<file path="src/rtl/bcd_count_ctrl_pkg.sv">
// Shared types for the BCD counter run-control block: state encoding, counter width, terminal helper.
// Pure declarations; no latency or flow control of its own.
package bcd_count_ctrl_pkg;

    localparam int CNT_W = 4;

    typedef enum logic [1:0] {
        IDLE  = 2'd0,
        RUN   = 2'd1,
        PAUSE = 2'd2,
        DONE  = 2'd3
    } state_t;

    // Counter value that, when enabled once more, lands on target (target 0 means wrap to 0).
    function automatic logic [CNT_W-1:0] term_value(input logic [CNT_W-1:0] target,
                                                    input int modulus);
        return (target == '0) ? CNT_W'(modulus - 1) : target - CNT_W'(1);
    endfunction

endpackage

</file>
<file path="src/rtl/bcd_count_ctrl_if.sv">
// Front-panel controls, counter feedback and counter strobes between panel logic and the counter.
// Level/pulse signals only; no handshake, the controller acts on every sampled cycle.
interface bcd_count_ctrl_if;
    import bcd_count_ctrl_pkg::*;

    logic             Start;
    logic             Stop;
    logic             Pause;
    logic             Step;
    logic             Load;
    logic [CNT_W-1:0] Load_Val;
    logic             Mode;
    logic [CNT_W-1:0] Target;
    logic             Auto_Reload;
    logic [CNT_W-1:0] Cnt_Q;

    logic             Cnt_En;
    logic             Cnt_Clr;
    logic             Cnt_Load;
    logic [CNT_W-1:0] Cnt_D;
    logic             Busy;
    logic             Done;
    logic [1:0]       State;

    modport master (
        output Start, Stop, Pause, Step, Load, Load_Val, Mode, Target, Auto_Reload, Cnt_Q,
        input  Cnt_En, Cnt_Clr, Cnt_Load, Cnt_D, Busy, Done, State
    );

    modport slave (
        input  Start, Stop, Pause, Step, Load, Load_Val, Mode, Target, Auto_Reload, Cnt_Q,
        output Cnt_En, Cnt_Clr, Cnt_Load, Cnt_D, Busy, Done, State
    );

endinterface

</file>
<file path="src/rtl/bcd_count_ctrl_tick_prescaler.sv">
// Divides the system clock into a tick every DIV_SLOW or DIV_FAST cycles while run is high.
// tick is combinational from the count register; holding run low freezes the count.
module tick_prescaler #(
    parameter int DIV_SLOW = 25_000_000,
    parameter int DIV_FAST = 12_500_000
) (
    input  logic clk,
    input  logic rst,
    input  logic run,
    input  logic clr,
    input  logic mode,
    output logic tick
);

    localparam int DIV_MAX = (DIV_SLOW > DIV_FAST) ? DIV_SLOW : DIV_FAST;
    localparam int PW      = $clog2(DIV_MAX) + 1;

    localparam logic [PW-1:0] SLOW_DIV  = PW'(DIV_SLOW);
    localparam logic [PW-1:0] FAST_DIV  = PW'(DIV_FAST);
    localparam logic [PW-1:0] SLOW_LAST = PW'(DIV_SLOW - 1);
    localparam logic [PW-1:0] FAST_LAST = PW'(DIV_FAST - 1);

    logic [PW-1:0] pre_cnt;
    logic          mode_cur;
    logic          wrap;

    // Period is latched at each wrap; a newly selected shorter period already overrun wraps at once.
    assign wrap = (pre_cnt == (mode_cur ? FAST_LAST : SLOW_LAST))
               || (pre_cnt >= (mode ? FAST_DIV : SLOW_DIV));
    assign tick = run && wrap;

    always_ff @(posedge clk or posedge rst) begin
        if (rst) begin
            pre_cnt  <= '0;
            mode_cur <= 1'b0;
        end else if (clr) begin
            pre_cnt  <= '0;
            mode_cur <= mode;
        end else if (run) begin
            if (wrap) begin
                pre_cnt  <= '0;
                mode_cur <= mode;
            end else begin
                pre_cnt <= pre_cnt + PW'(1);
            end
        end
    end

endmodule

</file>
<file path="src/rtl/bcd_count_ctrl.sv">
// Run-control sequencer for the mod-MODULUS counter: start/stop/pause/step/preset, target detect.
// All outputs registered, one cycle after the sampled input; no backpressure, counter must accept every strobe.
module bcd_count_ctrl
    import bcd_count_ctrl_pkg::*;
#(
    parameter int MODULUS  = 10,
    parameter int DIV_SLOW = 25_000_000,
    parameter int DIV_FAST = 12_500_000
) (
    input  logic          Clk,
    input  logic          RST,
    bcd_count_ctrl_if.slave ctl
);

    state_t           state;
    logic             busy;
    logic             done;
    logic             cnt_en;
    logic             cnt_clr;
    logic             cnt_load;
    logic [CNT_W-1:0] cnt_d;

    logic             tick;
    logic             pre_run;
    logic             pre_clr;
    logic             term_hit;
    logic [CNT_W-1:0] load_d;

    // Prescaler only advances on RUN cycles that are not being left; it restarts from any idle/done cycle.
    assign pre_run = (state == RUN) && !ctl.Stop && !ctl.Pause;
    assign pre_clr = (state == IDLE) || (state == DONE) || ctl.Stop;

    assign term_hit = (int'(ctl.Target) < MODULUS)
                   && (ctl.Cnt_Q == term_value(ctl.Target, MODULUS));
    assign load_d   = (int'(ctl.Load_Val) >= MODULUS) ? '0 : ctl.Load_Val;

    tick_prescaler #(
        .DIV_SLOW (DIV_SLOW),
        .DIV_FAST (DIV_FAST)
    ) u_prescaler (
        .clk  (Clk),
        .rst  (RST),
        .run  (pre_run),
        .clr  (pre_clr),
        .mode (ctl.Mode),
        .tick (tick)
    );

    always_ff @(posedge Clk or posedge RST) begin
        if (RST) begin
            state    <= IDLE;
            busy     <= 1'b0;
            done     <= 1'b0;
            cnt_en   <= 1'b0;
            cnt_clr  <= 1'b0;
            cnt_load <= 1'b0;
            cnt_d    <= '0;
        end else begin
            cnt_en   <= 1'b0;
            cnt_clr  <= 1'b0;
            cnt_load <= 1'b0;
            cnt_d    <= '0;
            unique case (state)
                IDLE: begin
                    if (!ctl.Stop) begin
                        if (ctl.Start) begin
                            state   <= RUN;
                            busy    <= 1'b1;
                            cnt_clr <= 1'b1;
                        end else if (ctl.Load) begin
                            cnt_load <= 1'b1;
                            cnt_d    <= load_d;
                        end
                    end
                end
                RUN: begin
                    if (ctl.Stop) begin
                        state <= IDLE;
                        busy  <= 1'b0;
                    end else if (ctl.Pause) begin
                        state <= PAUSE;
                    end else if (tick) begin
                        cnt_en <= 1'b1;
                        if (term_hit) begin
                            state <= DONE;
                            busy  <= 1'b0;
                            done  <= 1'b1;
                        end
                    end
                end
                PAUSE: begin
                    if (ctl.Stop) begin
                        state <= IDLE;
                        busy  <= 1'b0;
                    end else if (ctl.Pause) begin
                        state <= RUN;
                    end else if (ctl.Step) begin
                        cnt_en <= 1'b1;
                        if (term_hit) begin
                            state <= DONE;
                            busy  <= 1'b0;
                            done  <= 1'b1;
                        end
                    end
                end
                DONE: begin
                    if (ctl.Stop) begin
                        state <= IDLE;
                        done  <= 1'b0;
                    end else if (ctl.Start || ctl.Auto_Reload) begin
                        state   <= RUN;
                        busy    <= 1'b1;
                        done    <= 1'b0;
                        cnt_clr <= 1'b1;
                    end
                end
            endcase
        end
    end

    assign ctl.Cnt_En   = cnt_en;
    assign ctl.Cnt_Clr  = cnt_clr;
    assign ctl.Cnt_Load = cnt_load;
    assign ctl.Cnt_D    = cnt_d;
    assign ctl.Busy     = busy;
    assign ctl.Done     = done;
    assign ctl.State    = state;

endmodule

</file>
<file path="src/flat_wrapper.sv">
// flat-port wrapper written by rule: the top's interface ports become plain ports
module bcd_count_ctrl_flat import bcd_count_ctrl_pkg::*;
#(
    parameter int MODULUS  = 10,
    parameter int DIV_SLOW = 25_000_000,
    parameter int DIV_FAST = 12_500_000
)
  (Clk, RST, ctl_Start, ctl_Stop, ctl_Pause, ctl_Step, ctl_Load, ctl_Load_Val, ctl_Mode, ctl_Target, ctl_Auto_Reload, ctl_Cnt_Q, ctl_Cnt_En, ctl_Cnt_Clr, ctl_Cnt_Load, ctl_Cnt_D, ctl_Busy, ctl_Done, ctl_State);
  bcd_count_ctrl_if ctl_i ();
  input  logic Clk;
  input  logic RST;
  input wire logic [$bits(ctl_i.Start)-1:0] ctl_Start;
  input wire logic [$bits(ctl_i.Stop)-1:0] ctl_Stop;
  input wire logic [$bits(ctl_i.Pause)-1:0] ctl_Pause;
  input wire logic [$bits(ctl_i.Step)-1:0] ctl_Step;
  input wire logic [$bits(ctl_i.Load)-1:0] ctl_Load;
  input wire logic [$bits(ctl_i.Load_Val)-1:0] ctl_Load_Val;
  input wire logic [$bits(ctl_i.Mode)-1:0] ctl_Mode;
  input wire logic [$bits(ctl_i.Target)-1:0] ctl_Target;
  input wire logic [$bits(ctl_i.Auto_Reload)-1:0] ctl_Auto_Reload;
  input wire logic [$bits(ctl_i.Cnt_Q)-1:0] ctl_Cnt_Q;
  output wire logic [$bits(ctl_i.Cnt_En)-1:0] ctl_Cnt_En;
  output wire logic [$bits(ctl_i.Cnt_Clr)-1:0] ctl_Cnt_Clr;
  output wire logic [$bits(ctl_i.Cnt_Load)-1:0] ctl_Cnt_Load;
  output wire logic [$bits(ctl_i.Cnt_D)-1:0] ctl_Cnt_D;
  output wire logic [$bits(ctl_i.Busy)-1:0] ctl_Busy;
  output wire logic [$bits(ctl_i.Done)-1:0] ctl_Done;
  output wire logic [$bits(ctl_i.State)-1:0] ctl_State;
  assign ctl_i.Start = ctl_Start;
  assign ctl_i.Stop = ctl_Stop;
  assign ctl_i.Pause = ctl_Pause;
  assign ctl_i.Step = ctl_Step;
  assign ctl_i.Load = ctl_Load;
  assign ctl_i.Load_Val = ctl_Load_Val;
  assign ctl_i.Mode = ctl_Mode;
  assign ctl_i.Target = ctl_Target;
  assign ctl_i.Auto_Reload = ctl_Auto_Reload;
  assign ctl_i.Cnt_Q = ctl_Cnt_Q;
  assign ctl_Cnt_En = ctl_i.Cnt_En;
  assign ctl_Cnt_Clr = ctl_i.Cnt_Clr;
  assign ctl_Cnt_Load = ctl_i.Cnt_Load;
  assign ctl_Cnt_D = ctl_i.Cnt_D;
  assign ctl_Busy = ctl_i.Busy;
  assign ctl_Done = ctl_i.Done;
  assign ctl_State = ctl_i.State;
  bcd_count_ctrl #(.MODULUS(MODULUS), .DIV_SLOW(DIV_SLOW), .DIV_FAST(DIV_FAST)) u_core (.Clk(Clk), .RST(RST), .ctl(ctl_i));
endmodule
</file>
<file path="config.mk">
export PLATFORM = asap7
export DESIGN_NAME = bcd_count_ctrl_flat
export DESIGN_NICKNAME = d
export VERILOG_FILES = /design/src/rtl/bcd_count_ctrl_pkg.sv /design/src/rtl/bcd_count_ctrl_if.sv /design/src/rtl/bcd_count_ctrl_tick_prescaler.sv /design/src/rtl/bcd_count_ctrl.sv /design/src/flat_wrapper.sv
export SDC_FILE = /design/constraint.sdc
export NUM_CORES = 1
export LEC_CHECK = 0
export BUFFER_PORTS_ARGS = -buffer_cell BUFx4_ASAP7_75t_R
export CORE_ASPECT_RATIO = 1.25
export CORE_MARGIN = 1
export CORE_UTILIZATION = 55
export CORNER = BC
export CTS_CLUSTER_DIAMETER = 5
export CTS_CLUSTER_SIZE = 40
export DETAILED_ROUTE_END_ITERATION = 12
export PLACE_DENSITY = 0.78
export SKIP_LAST_GASP = 1
export SLEW_MARGIN = 5
export SYNTH_ARGS = -nofsm -noshare
export SYNTH_HDL_FRONTEND = slang
export SYNTH_HIERARCHICAL = 1
export SYNTH_MINIMUM_KEEP_SIZE = 0
export SYNTH_SLANG_ARGS = --single-unit
</file>
<file path="constraint.sdc">
# times in ps, capacitances in fF
create_clock -name Clk -period 590 [get_ports Clk]
set_input_delay 29.5 -clock Clk [delete_from_list [all_inputs] [get_ports Clk]]
set_output_delay 29.5 -clock Clk [all_outputs]
set_load 5 [all_outputs]
</file>
==> summary.md, run 1 <==
| Metric | Value |
|---|---|
| Clock tree from TritonCTS | `built` |
| Final period demand of the worst path | `around 320 ps` |
| Number of ports placed on the die boundary | `32` |
| M3 Track Usage GR | `roughly 15%` |
| Final total negative setup slack | `0 ps` |
| Initial standard-cell utilization of the core | `between 50% and 60%` |
| Hold-fix buffers at CTS | `0` |
| Main flop type after synthesis | `DFFASRHQNx1` |
| Req. time, crit path | `617 ps` |
| Die ar. | `98.3 um^2` |
| Cell breakdown of the critical path | `XNOR2x1 -> NOR2x1 -> INVx2 -> NOR2x1 -> OR4x1 -> OR3x2 -> OR4x1 -> XOR2x2 -> AND2x4` |
| DRT Pass-1 Iters | `3` |
| Portion of the post-synthesis area used by sequential elements | `between 40% and 50%` |
| Total Routing Usage GR | `roughly 7.3%` |
| Number of buffers on the longest clock path | `2` |
| DR vias/cell | `between 6 and 7` |
| Skew-Pair Late Insertion Delay | `just under 40 ps` |
| Total Wirelength | `roughly 560 um` |
| CP max stage delay | `roughly 76 ps` |
| Violation count after the first detailed-route iteration | `just under 60` |
| Gates resized, CTS repair | `0` |
| Post-synthesis cell type with the largest combined area | `DFFASRHQNx1` |
| Final slew viol count | `0` |
| RSZ-0062 raised after global routing | `no` |
| Leakage power | `~20 nW` |
| Relative slew slack | `50.1%` |
| DRC errors left | `0` |
| Maximum net fanout on the critical path | `12` |
| GRT M2 Usage | `roughly 15%` |
| Pin count of the biggest net entering global routing | `27` |
| Most frequent cells in the layout | `37 x DFFASRHQNx1, 37 x TIEHIx1, 31 x BUFx4` |
| Classification of the worst-slack hold path | `in2reg` |
| Biggest area contributors in the synthesized netlist | `DFFASRHQNx1 41%, AND3x1 6.6%, OAI21x1 4.7%` |
| Type of element launching the critical path | `register` |
| Placed wire-length estimate | `~440 um` |
| Count of cell types in the netlist | `34` |
| Routed len/inst | `between 1 and 1.5 um` |
| Portion of the clock cycle consumed by the worst path in the final layout | `between 50% and 60%` |
| Wire length on M4 | `between 40 and 50 um` |
| Worst clock skew | `4.55 ps` |
| Clock Pin Slew Worst Setup and Hold Paths | `about 24 ps` |
| Die Ht | `10.8 um` |
| Avg Cell Area, Syn | `0.136 um^2` |
| Warning count from the yosys run | `34` |
| Fraction of registers with async set/reset | `between 90% and 100%` |
| Endpoint kind of the worst setup timing path | `register` |
| Run status | `finished, final reports clean` |
| Core Box Area | `slightly above 60 um^2` |
| Peak VDD IR | `roughly 1.5 mV` |
| Amount of wire on M3 after detailed routing | `between 300 and 400 um` |
| Number of levels in the clock H-tree | `2` |
| Overall power of the completed layout | `249 uW` |
| Area added between synthesis and finish | `17.2%` |
| Top cell type's share of synthesized area | `about two fifths` |
| Setup Viol. Count Final | `0` |
| Via count of the first global-routing pass | `between 2000 and 2500` |
| Fraction of layout cells with a size suffix above 1 | `between 20 and 30%` |
| Cell count after synthesis | `between 200 and 300` |
| Total routed wire length on the M2 layer | `200 um` |
| Input/output buffers | `31` |
| TritonCTS buffer count | `5` |
| M4 track utilization from global routing | `2.72%` |
| Total number of clock tree sinks | `37` |
| PwrDens | `between 6000 and 7000 nW/um^2` |
| Number of buffer and inverter instances along the worst setup path | `1` |
| # rows | `32` |
| Worst EP arrival | `around 350 ps` |
| Area of the mapped netlist | `~34 um^2` |
| Number of nets at the end of the flow | `approximately 330` |
| FILL cells | `roughly 320` |
| Vias after detailed routing | `2384` |
| Gr busiest metal | `M2` |
| Post-synthesis register bit count | `37` |
| Slowest-stage cell, CP | `DFFASRHQNx1` |
| Kind of cell adding the most delay to the critical path | `simple AND/OR/NAND/NOR gates` |
| Clk root buf | `BUFx2` |
| Fin. Hold Viols | `0` |
| Final GP Congestion | `roughly 0.52` |
| Count of antenna diodes in the layout | `0` |
| Residual antenna-violating net count after detailed routing | `0` |
| Pin slew with the least headroom to its limit | `160 ps` |
| X dimension of the die | `roughly 9 um` |
| Remaining Overflow, GRT | `0` |
| # Max-Cap Violations | `0` |
| Fmax achieved | `3.13 GHz` |
| Category of the most critical setup path | `reg2reg` |
| Global-route wire length before repair | `~940 um` |
| Post-CTS Setup Repair Bufs | `0` |
[cells in the mapped netlist, types with 3 or more instances]
master	n
DFFASRHQNx1	37
INVx1	28
AND3x1	26
NAND2x1	16
AO21x1	15
OAI21x1	14
OR3x1	14
AND2x2	11
OR4x1	10
NOR2x1	8
OR2x2	8
XOR2x2	8
OR5x1	7
OA211x2	6
OA21x2	6
BUFx3	4
BUFx6f	4
BUFx2	3
XNOR2x1	3
[power by group]
| group | internal, mW | leakage, nW | total (mW) | switching, mW |
|---|---|---|---|---|
| combinational | 0.0511 | 15.9 | 0.116 | 0.0647 |
| sequential | 0.0695 | 3.76 | 0.0827 | 0.0132 |
| clock | 0.0212 | 0.413 | 0.0506 | 0.0294 |
[cells by family after synthesis]
group / synth area share, %
buf+inv: 7.80
flops: 40.8
other cells: 0.254
compound gates: 16.1
xor+xnor: 6.19
simple gates: 28.9
[flip-flops by register name (all words and copies together), names as in the netlist]
signal                       count
u_core/ctl.Cnt_En                1
u_core/u_prescaler/mode_cur      1
u_core/ctl.State                 2
u_core/ctl.Busy                  1
u_core/ctl.Done                  1
u_core/ctl.Cnt_Load              1
u_core/u_prescaler/pre_cnt      25
u_core/ctl.Cnt_Clr               1
u_core/ctl.Cnt_D                 4
[routing by layer]
layer	part of all wire [%]	vias up
M2	35	1309
M7	0	-
M3	54	111
M1	-	943
M5	3.0	0
M4	7.6	21
M6	0	0
[per-stage QoR]
stage          hold slack, ps  cells  utilization (%)  cell area (um^2)  setup slack (ps)
2_1_floorplan            28.3    287                -              35.9               311
3_3_place_gp             46.9    370             65.4              39.7               279
3_5_place_dp             47.0    370             65.4              39.7               276
4_1_cts                  3.68    377             66.4              40.3               272
5_1_grt                  1.92    377             66.4              40.3               263
6_report                 3.89    377             66.4              40.3               271
[layout make-up]
type                       count  area (um^2)  share of cell area [%]
inverter                      31         1.41                    3.51
clock buffer                   7        0.612                    1.52
tie                           37         1.62                    4.02
sequential                    37         14.0                    34.8
timing repair buffer          31         3.16                    7.85
tap                           64         1.87                    4.63
multi-input combinational    170         17.6                    43.6
[worst paths after layout]
path / slack [ps] / endpoint / cells after the start / start
max in group asynchronous: 530 / u_core/u_prescaler/pre_cnt[10]$_DFFE_PP0P_ / 2 / RST
max reg2reg: 271 / u_core/u_prescaler/pre_cnt[21]$_DFFE_PP0P_ / 9 / u_core/ctl.State[1]$_DFFE_PP0P_
min reg2reg: 49 / u_core/u_prescaler/pre_cnt[4]$_DFFE_PP0P_ / 2 / u_core/u_prescaler/pre_cnt[4]$_DFFE_PP0P_
min: 4 / u_core/ctl.Cnt_D[2]$_DFF_PP0_ / 2 / ctl_Load_Val[2]
max: 271 / u_core/u_prescaler/pre_cnt[21]$_DFFE_PP0P_ / 9 / u_core/ctl.State[1]$_DFFE_PP0P_
min in group asynchronous: 9 / u_core/ctl.Cnt_Load$_DFF_PP0_ / 2 / RST
Note: power is estimated with default switching activity, not from simulation.
==> inputs of run 2 (changes only) <==
clock period = 301 ps   (was 590 ps; I/O delays follow)
==> run 2 against run 1 <==
Effect of this change:
- utilization is 1.5 points higher
- clock power increased by 81%
- first-iteration DRC count shrank 1.7%
- flip-flop and latch count unchanged
- setup slack worse by 260 ps
- die area unchanged
- critical path type unchanged
- largest cell class unchanged
- largest power group unchanged
- highest routed layer unchanged
==> summary.md, run 2 (synthesized netlist as in run 1, its figures left out) <==
| Metric | Value |
|---|---|
| Placed wire-length estimate | `about 460 um` |
| Total Wirelength | `a little under 600 um` |
| Amount of wire on M3 after detailed routing | `around 330 um` |
| DR vias/cell | `about 6.3` |
| Skew-Pair Late Insertion Delay | `approximately 38 ps` |
| Slowest-stage cell, CP | `DFFASRHQNx1` |
| Count of antenna diodes in the layout | `0` |
| Internal | `278 uW` |
| Total Routing Usage GR | `~8%` |
| Residual antenna-violating net count after detailed routing | `0` |
| Number of levels in the clock H-tree | `2` |
| Worst EP arrival | `311 ps` |
| # Max-Cap Violations | `0` |
| Core Box Area | `between 60 and 70 um^2` |
| Cell area after placement | `40.0 um^2` |
| Wire length on M4 | `just over 40 um` |
| Most frequent cells in the layout | `37 x DFFASRHQNx1, 37 x TIEHIx1, 31 x BUFx4` |
| Number of buffers on the longest clock path | `2` |
| Input/output buffers | `31` |
| Type of element launching the critical path | `register` |
| Die ar. | `between 90 and 100 um^2` |
| Worst clock skew | `3.07 ps` |
| Cell breakdown of the critical path | `XNOR2x1 -> NOR2x1 -> INVx2 -> NOR2x1 -> OR4x1 -> OR3x2 -> OR4x1 -> XOR2x2 -> AND2x4` |
| Via count of the first global-routing pass | `roughly 2300` |
| Switching portion of total power | `roughly 43%` |
| Portion of the clock cycle consumed by the worst path in the final layout | `between 90% and 100%` |
| Area added between synthesis and finish | `19.8%` |
| Die Ht | `10.8 um` |
| Clk root buf | `BUFx2` |
| Final total negative setup slack | `0 ps` |
| Final Cell Area | `roughly 41 um^2` |
| X dimension of the die | `9.07 um` |
| Classification of the worst-slack hold path | `in2reg` |
| PwrDens | `~12000 nW/um^2` |
| Leakage power | `20.9 nW` |
| Fin. Hold Viols | `0` |
| Final GP Congestion | `roughly 0.51` |
| DRC errors left | `0` |
| RSZ-0062 raised after global routing | `no` |
| Total number of clock tree sinks | `37` |
| Fmax achieved | `3.50 GHz` |
| Fraction of layout cells with a size suffix above 1 | `31.9%` |
| Global-route wire length before repair | `996 um` |
| Part of the total power dissipated in sequential elements | `between 30% and 40%` |
| Final period demand of the worst path | `about 290 ps` |
| Category of the most critical setup path | `reg2reg` |
| Pin count of the biggest net entering global routing | `27` |
| Pin slew with the least headroom to its limit | `161 ps` |
| Clock tree from TritonCTS | `built` |
| Post-CTS Setup Repair Bufs | `0` |
| Vias after detailed routing | `~2500` |
| Number of nets at the end of the flow | `roughly 350` |
| Peak VDD IR | `between 3 and 4 mV` |
| Setup Viol. Count Final | `0` |
| CP max stage delay | `between 50 and 60 ps` |
| Req. time, crit path | `around 330 ps` |
| Final slew viol count | `0` |
| Remaining Overflow, GRT | `0` |
| Clock Pin Slew Worst Setup and Hold Paths | `23 ps` |
| Top register by number of flip-flops | `u_core/u_prescaler/pre_cnt` |
| Relative slew slack | `just under 50%` |
| Maximum net fanout on the critical path | `7` |
| Total routed wire length on the M2 layer | `just over 200 um` |
| Number of ports placed on the die boundary | `32` |
| Logic pwr share | `between 50 and 60%` |
| Initial standard-cell utilization of the core | `between 50% and 60%` |
| DRT Pass-1 Iters | `4` |
| Run status | `finished, final reports clean` |
| Endpoint kind of the worst setup timing path | `register` |
| Share of total power in the clock network | `between 10% and 20%` |
| TritonCTS buffer count | `5` |
| Switching power total | `between 200 and 250 uW` |
| Flip-flop count of the largest register after layout | `25` |
| Violation count after the first detailed-route iteration | `57` |
| Routed len/inst | `between 1.5 and 2 um` |
| # rows | `32` |
run 2: per-stage QoR:
step / utilization [%] / worst slack (ps) / hold slack (ps) / power (mW) / std cells
final: 67.9 / 15.1 / 2.22 / 0.490 / 390
after global routing: 67.9 / 9.29 / 0.388 / 0.507 / 390
after CTS: 67.8 / 17.0 / 1.25 / 0.491 / 389
after detailed placement: 66.0 / 20.0 / 32.5 / 0.400 / 374
after global placement: 66.0 / 23.2 / 32.2 / 0.398 / 374
after floorplan: - / 22.2 / 13.8 / 0.365 / 287
run 2: critical path, delay by kind of cell, from the launching register on:
family | cells | cell delay, ps
buffers and inverters | 1 | 12
flip-flops | 1 | 57
XOR/XNOR | 2 | 51
AND/OR/NAND/NOR | 6 | 152
run 2: final timing paths:
kind	slack, ps	end	from	cells after the start
hold / removal	2	u_core/ctl.Cnt_D[2]$_DFF_PP0_	ctl_Load_Val[2]	3
setup reg to reg	15	u_core/u_prescaler/pre_cnt[21]$_DFFE_PP0P_	u_core/ctl.State[0]$_DFFE_PP0P_	9
hold reg to reg	48	u_core/ctl.Busy$_DFFE_PP0P_	u_core/ctl.Busy$_DFFE_PP0P_	2
min in group asynchronous	7	u_core/ctl.Cnt_Clr$_DFF_PP0_	RST	3
max in group asynchronous	242	u_core/u_prescaler/pre_cnt[6]$_DFFE_PP0P_	RST	3
setup / recovery	15	u_core/u_prescaler/pre_cnt[21]$_DFFE_PP0P_	u_core/ctl.State[0]$_DFFE_PP0P_	9
run 2: what timing repair did:
action	in CTS	in global routing
endpoints found under the hold margin	15	1
endpoints found under the setup margin	0	0
hold buffers	7	1
gates resized for setup	0	0
run 2: final cells by class:
cell class | count | area (um^2)
repair buffers | 43 | 4.10
inverters | 31 | 1.41
clock buffers | 8 | 0.583
well taps | 64 | 1.87
multi-input cells | 170 | 17.6
fillers | 341 | 19.5
flip-flops and latches | 37 | 14.0
tie cells | 37 | 1.62
run 2: power by group through the flow:
stage | registers, mW | clock network, mW | logic, mW
finish | 0.151 | 0.0916 | 0.248
global route | 0.152 | 0.0975 | 0.257
CTS | 0.151 | 0.0925 | 0.247
detailed placement | 0.155 | 0 | 0.245
global placement | 0.154 | 0 | 0.243
floorplan | 0.151 | 0 | 0.213
run 2: routing by layer:
metal / GRT usage [%] / vias up / part of all wire (%)
M1: - / 969 / -
M2: 15.4 / 1356 / 35
M3: 17.2 / 115 / 56
M4: 2.68 / 18 / 6.9
M5: 2.53 / 0 / 2.5
M6: 0 / 0 / 0
M7: 0 / - / 0
==> inputs of run 3 (changes only) <==
ABC_AREA = 1   (was default)
PLACE_DENSITY = 0.79   (was 0.78)
SETUP_SLACK_MARGIN = 15.0   (was default)
clock period = 240 ps   (was 301 ps; I/O delays follow)
==> run 3 against run 2 <==
Effect of this change:
- the flow now finishes with violations (negative setup slack)
- total power up 73%
- clock skew rose by 2.7 ps
- fmax grew 17%
- final cell count grew 62%
- setup slack got worse by 19 ps
- die area is 36% higher
- global-route usage grew 2.0 points
- flip-flop and latch count is the same
- non-clock buffer count up 90
- clock-buffer cell count decreased by 3
- sequential power is 24% higher
- cell area grew 62%
- critical path type unchanged
- critical endpoint is now u_core/ctl.State[0]$_DFFE_PP0P_
- largest power group unchanged
==> summary.md, run 3 <==
| Metric | Value |
|---|---|
| Fraction of layout cells with a size suffix above 1 | `between 40 and 50%` |
| Crit path setup slack, layout | `-3.63 ps` |
| Fraction of registers with async set/reset | `100%` |
| Clk root buf | `BUFx2` |
| Avg Cell Area, Syn | `0.129 um^2` |
| Peak VDD IR | `around 4.2 mV` |
| Vias after detailed routing | `roughly 3700` |
| Final GP Congestion | `around 0.6` |
| Worst min-delay path startpoint | `ctl_Step` |
| Final slew viol count | `0` |
| Most instantiated cells after synthesis | `60 x INVx1, 47 x NOR2x1, 40 x NAND2x1, 37 x DFFASRHQNx1, 33 x NOR2x2` |
| Reg-to-reg startpoint | `u_core/u_prescaler/pre_cnt[14]$_DFFE_PP0P_` |
| Post-synthesis register bit count | `37` |
| Wire length on M4 | `approximately 80 um` |
| Total Routing Usage GR | `approximately a tenth` |
| Top cell type's share of synthesized area | `around 28%` |
| # rows | `39` |
| Maximum net fanout on the critical path | `4` |
| Placed wire-length estimate | `between 700 and 800 um` |
| Fmax achieved | `between 4 and 5 GHz` |
| Worst EP arrival | `between 200 and 300 ps` |
| Portion of the post-synthesis area used by sequential elements | `approximately 28%` |
| FILL cells | `just over 400` |
| Post-layout utilization of the core | `74.9%` |
| Violated checks | `negative setup slack` |
| Amount of wire on M3 after detailed routing | `around 620 um` |
| Classification of the worst-slack hold path | `in2reg` |
| Pin slew with the least headroom to its limit | `around 170 ps` |
| Most common library cell in the layout ignoring fill and taps | `BUFx3` |
| Violation count after the first detailed-route iteration | `38` |
| Biggest area contributors in the synthesized netlist | `DFFASRHQNx1 28%, NOR2x2 9.6%, NOR2x1 8.2%` |
| Total area of multi-input combinational cells | `just over 30 um^2` |
| Capture point of the critical path | `u_core/ctl.State[0]$_DFFE_PP0P_` |
| End of the worst register-to-register path | `u_core/ctl.State[0]$_DFFE_PP0P_` |
| Type of element launching the critical path | `register` |
| Number of levels in the clock H-tree | `2` |
| Register-to-Register Setup Slack | `-4 ps` |
| Residual antenna-violating net count after detailed routing | `0` |
| Portion of the clock cycle consumed by the worst path in the final layout | `102%` |
| Final period demand of the worst path | `~240 ps` |
| Warning count from the yosys run | `34` |
| X dimension of the die | `10.5 um` |
| Leakage power | `~42 nW` |
| Depth of the worst register-to-register path | `13` |
| Endpoint kind of the worst setup timing path | `register` |
| DR vias/cell | `5.89` |
| Core Box Area | `89.3 um^2` |
| Clock Pin Slew Worst Setup and Hold Paths | `just under 30 ps` |
| Routed len/inst | `1.69 um` |
| Count of cell types in the netlist | `a little over 40` |
| Remaining Overflow, GRT | `0` |
| Pin count of the biggest net entering global routing | `27` |
| Post-synthesis cell type with the largest combined area | `DFFASRHQNx1` |
| Total number of clock tree sinks | `37` |
| Flip-flop count of the largest register after layout | `25` |
| DRT Pass-1 Iters | `4` |
| Final total negative setup slack | `-17.6 ps` |
| Clock tree from TritonCTS | `built` |
| PwrDens | `between 10000 and 15000 nW/um^2` |
| Most frequent cells in the layout | `70 x BUFx3, 54 x INVx1, 45 x NOR2x1` |
| Area added between synthesis and finish | `33.5%` |
| Area of the mapped netlist | `between 50 and 60 um^2` |
| Total routed wire length on the M2 layer | `between 300 and 400 um` |
| Main flop type after synthesis | `DFFASRHQNx1` |
| Top register by number of flip-flops | `u_core/u_prescaler/pre_cnt` |
| Number of buffers on the longest clock path | `2` |
| Launching element of the worst setup path | `u_core/u_prescaler/pre_cnt[14]$_DFFE_PP0P_` |
| Die Ht | `~13 um` |
| Category of the most critical setup path | `reg2reg` |
| Fin. Hold Viols | `0` |
| Setup Viol. Count Final | `8` |
| Number of ports placed on the die boundary | `32` |
| Run status | `complete, but fails checks` |
| Combined flip-flop and latch cell area | `roughly 14 um^2` |
| TritonCTS buffer count | `5` |
| Cell count after synthesis | `approximately 390` |
| Number of nets at the end of the flow | `between 500 and 600` |
| Total Wirelength | `1.07 mm` |
| Global-route wire length before repair | `between 1.5 and 2 mm` |
| Req. time, crit path | `268 ps` |
| Relative slew slack | `a little under half` |
| Skew-Pair Late Insertion Delay | `42 ps` |
| Worst clock skew | `around 5.8 ps` |
| # Max-Cap Violations | `0` |
| Cell with the most instances after synthesis | `INVx1` |
| Initial standard-cell utilization of the core | `56.1%` |
| Count of antenna diodes in the layout | `0` |
| Input/output buffers | `31` |
| Die ar. | `roughly 130 um^2` |
| Via count of the first global-routing pass | `roughly 3700` |
| RSZ-0062 raised after global routing | `yes` |
| DRC errors left | `0` |
-- run 3: cell count changes in the layout (fill, tap and decap cells not counted), sizes merged, moves of 11 or more --
cell,before,now
NAND2,16,48
OR3,17,0
INV,31,84
NOR2,8,80
AOI21,2,13
BUF,51,138
NAND3,0,21
AND3,26,15
-- run 3: critical path, cell delays in order, from the launching register on --
cell and delay (ps):
DFFASRHQNx1 59, NOR2x2 18, INVx4 10, AND3x1 20, NAND2x1 8, NOR2x1 9
AOI21x1 9, AOI21x1 11, INVx1 7, AO22x2 24, NAND2x2 13, NAND3x2 11
AND2x2 19, AOI21x1 9
-- run 3: report_power, final --
| part | switching (mW) | internal [mW] |
|---|---|---|
| Clock | 0.0877 | 0.0366 |
| Combinational | 0.298 | 0.237 |
| Sequential | 0.0202 | 0.167 |
| Total | 0.406 | 0.441 |
-- run 3: kinds of logic (layout without fill, tap and decap cells) --
logic type	after synthesis	after routing	share of synthesized area, %
AOI/OAI and AO/OA	52	52	11.4
xor gates and xnor gates	15	15	4.86
buffers and inverters	89	222	11.3
DFF	37	37	28.0
other	2	37	0.175
and+or+nand+nor	192	192	44.3
-- run 3: final cells by class --
cell class              count  share of cell area, %
clock buffers               5                  0.545
inverters                  81                   6.54
repair buffers            133                   19.3
well taps                  78                   3.40
clock inverters             3                  0.371
tie cells                  37                   2.42
multi-input cells         259                   46.5
flip-flops and latches     37                   21.0
-- run 3: metal layers --
metal | global-route usage [%] | vias up | share of wire [%]
M1 | - | 1477 | -
M2 | 18.4 | 2036 | 32
M3 | 23.9 | 196 | 58
M4 | 2.19 | 20 | 7.6
M5 | 2.32 | 0 | 2.1
M6 | 0 | 0 | 0
M7 | 0 | - | 0
-- run 3: how the worst min path moves through the flow --
stage                                                to  slack (ps)  cells after the start
after floorplan           u_core/ctl.Cnt_D[0]$_DFF_PP0_          11                      1
after global placement    u_core/ctl.Cnt_D[0]$_DFF_PP0_          29                      2
after detailed placement  u_core/ctl.Cnt_D[0]$_DFF_PP0_          29                      2
after CTS                   u_core/ctl.Cnt_En$_DFF_PP0_         0.7                      4
after global routing        u_core/ctl.Cnt_En$_DFF_PP0_        0.06                      4
final                       u_core/ctl.Cnt_En$_DFF_PP0_           3                      4
-- run 3: metrics by stage --
| step | setup WS, ps | instances | cell area (um^2) | hold WS (ps) | total power [mW] |
|---|---|---|---|---|---|
| 6_report | -3.63 | 633 | 66.8 | 2.71 | 0.846 |
| 5_1_grt | -10.2 | 633 | 66.8 | 0.0569 | 0.871 |
| 4_1_cts | -2.38 | 626 | 65.7 | 0.697 | 0.806 |
| 3_5_place_dp | -1.83 | 581 | 61.3 | 29.4 | 0.634 |
| 3_3_place_gp | 2.61 | 581 | 61.3 | 29.2 | 0.630 |
| 2_1_floorplan | -29.1 | 422 | 52.0 | 11.3 | 0.543 |
-- run 3: repair_timing --
| action | 4_1_cts | 5_1_grt |
|---|---|---|
| endpoints found under the setup margin | 30 | 31 |
| gates resized for setup | 20 | 13 |
| gates cloned | 1 | 0 |
| hold buffers | 18 | 0 |
| pin swaps | 34 | 16 |
| setup buffers | 18 | 7 |
| hold endpoints to repair | 17 | 0 |
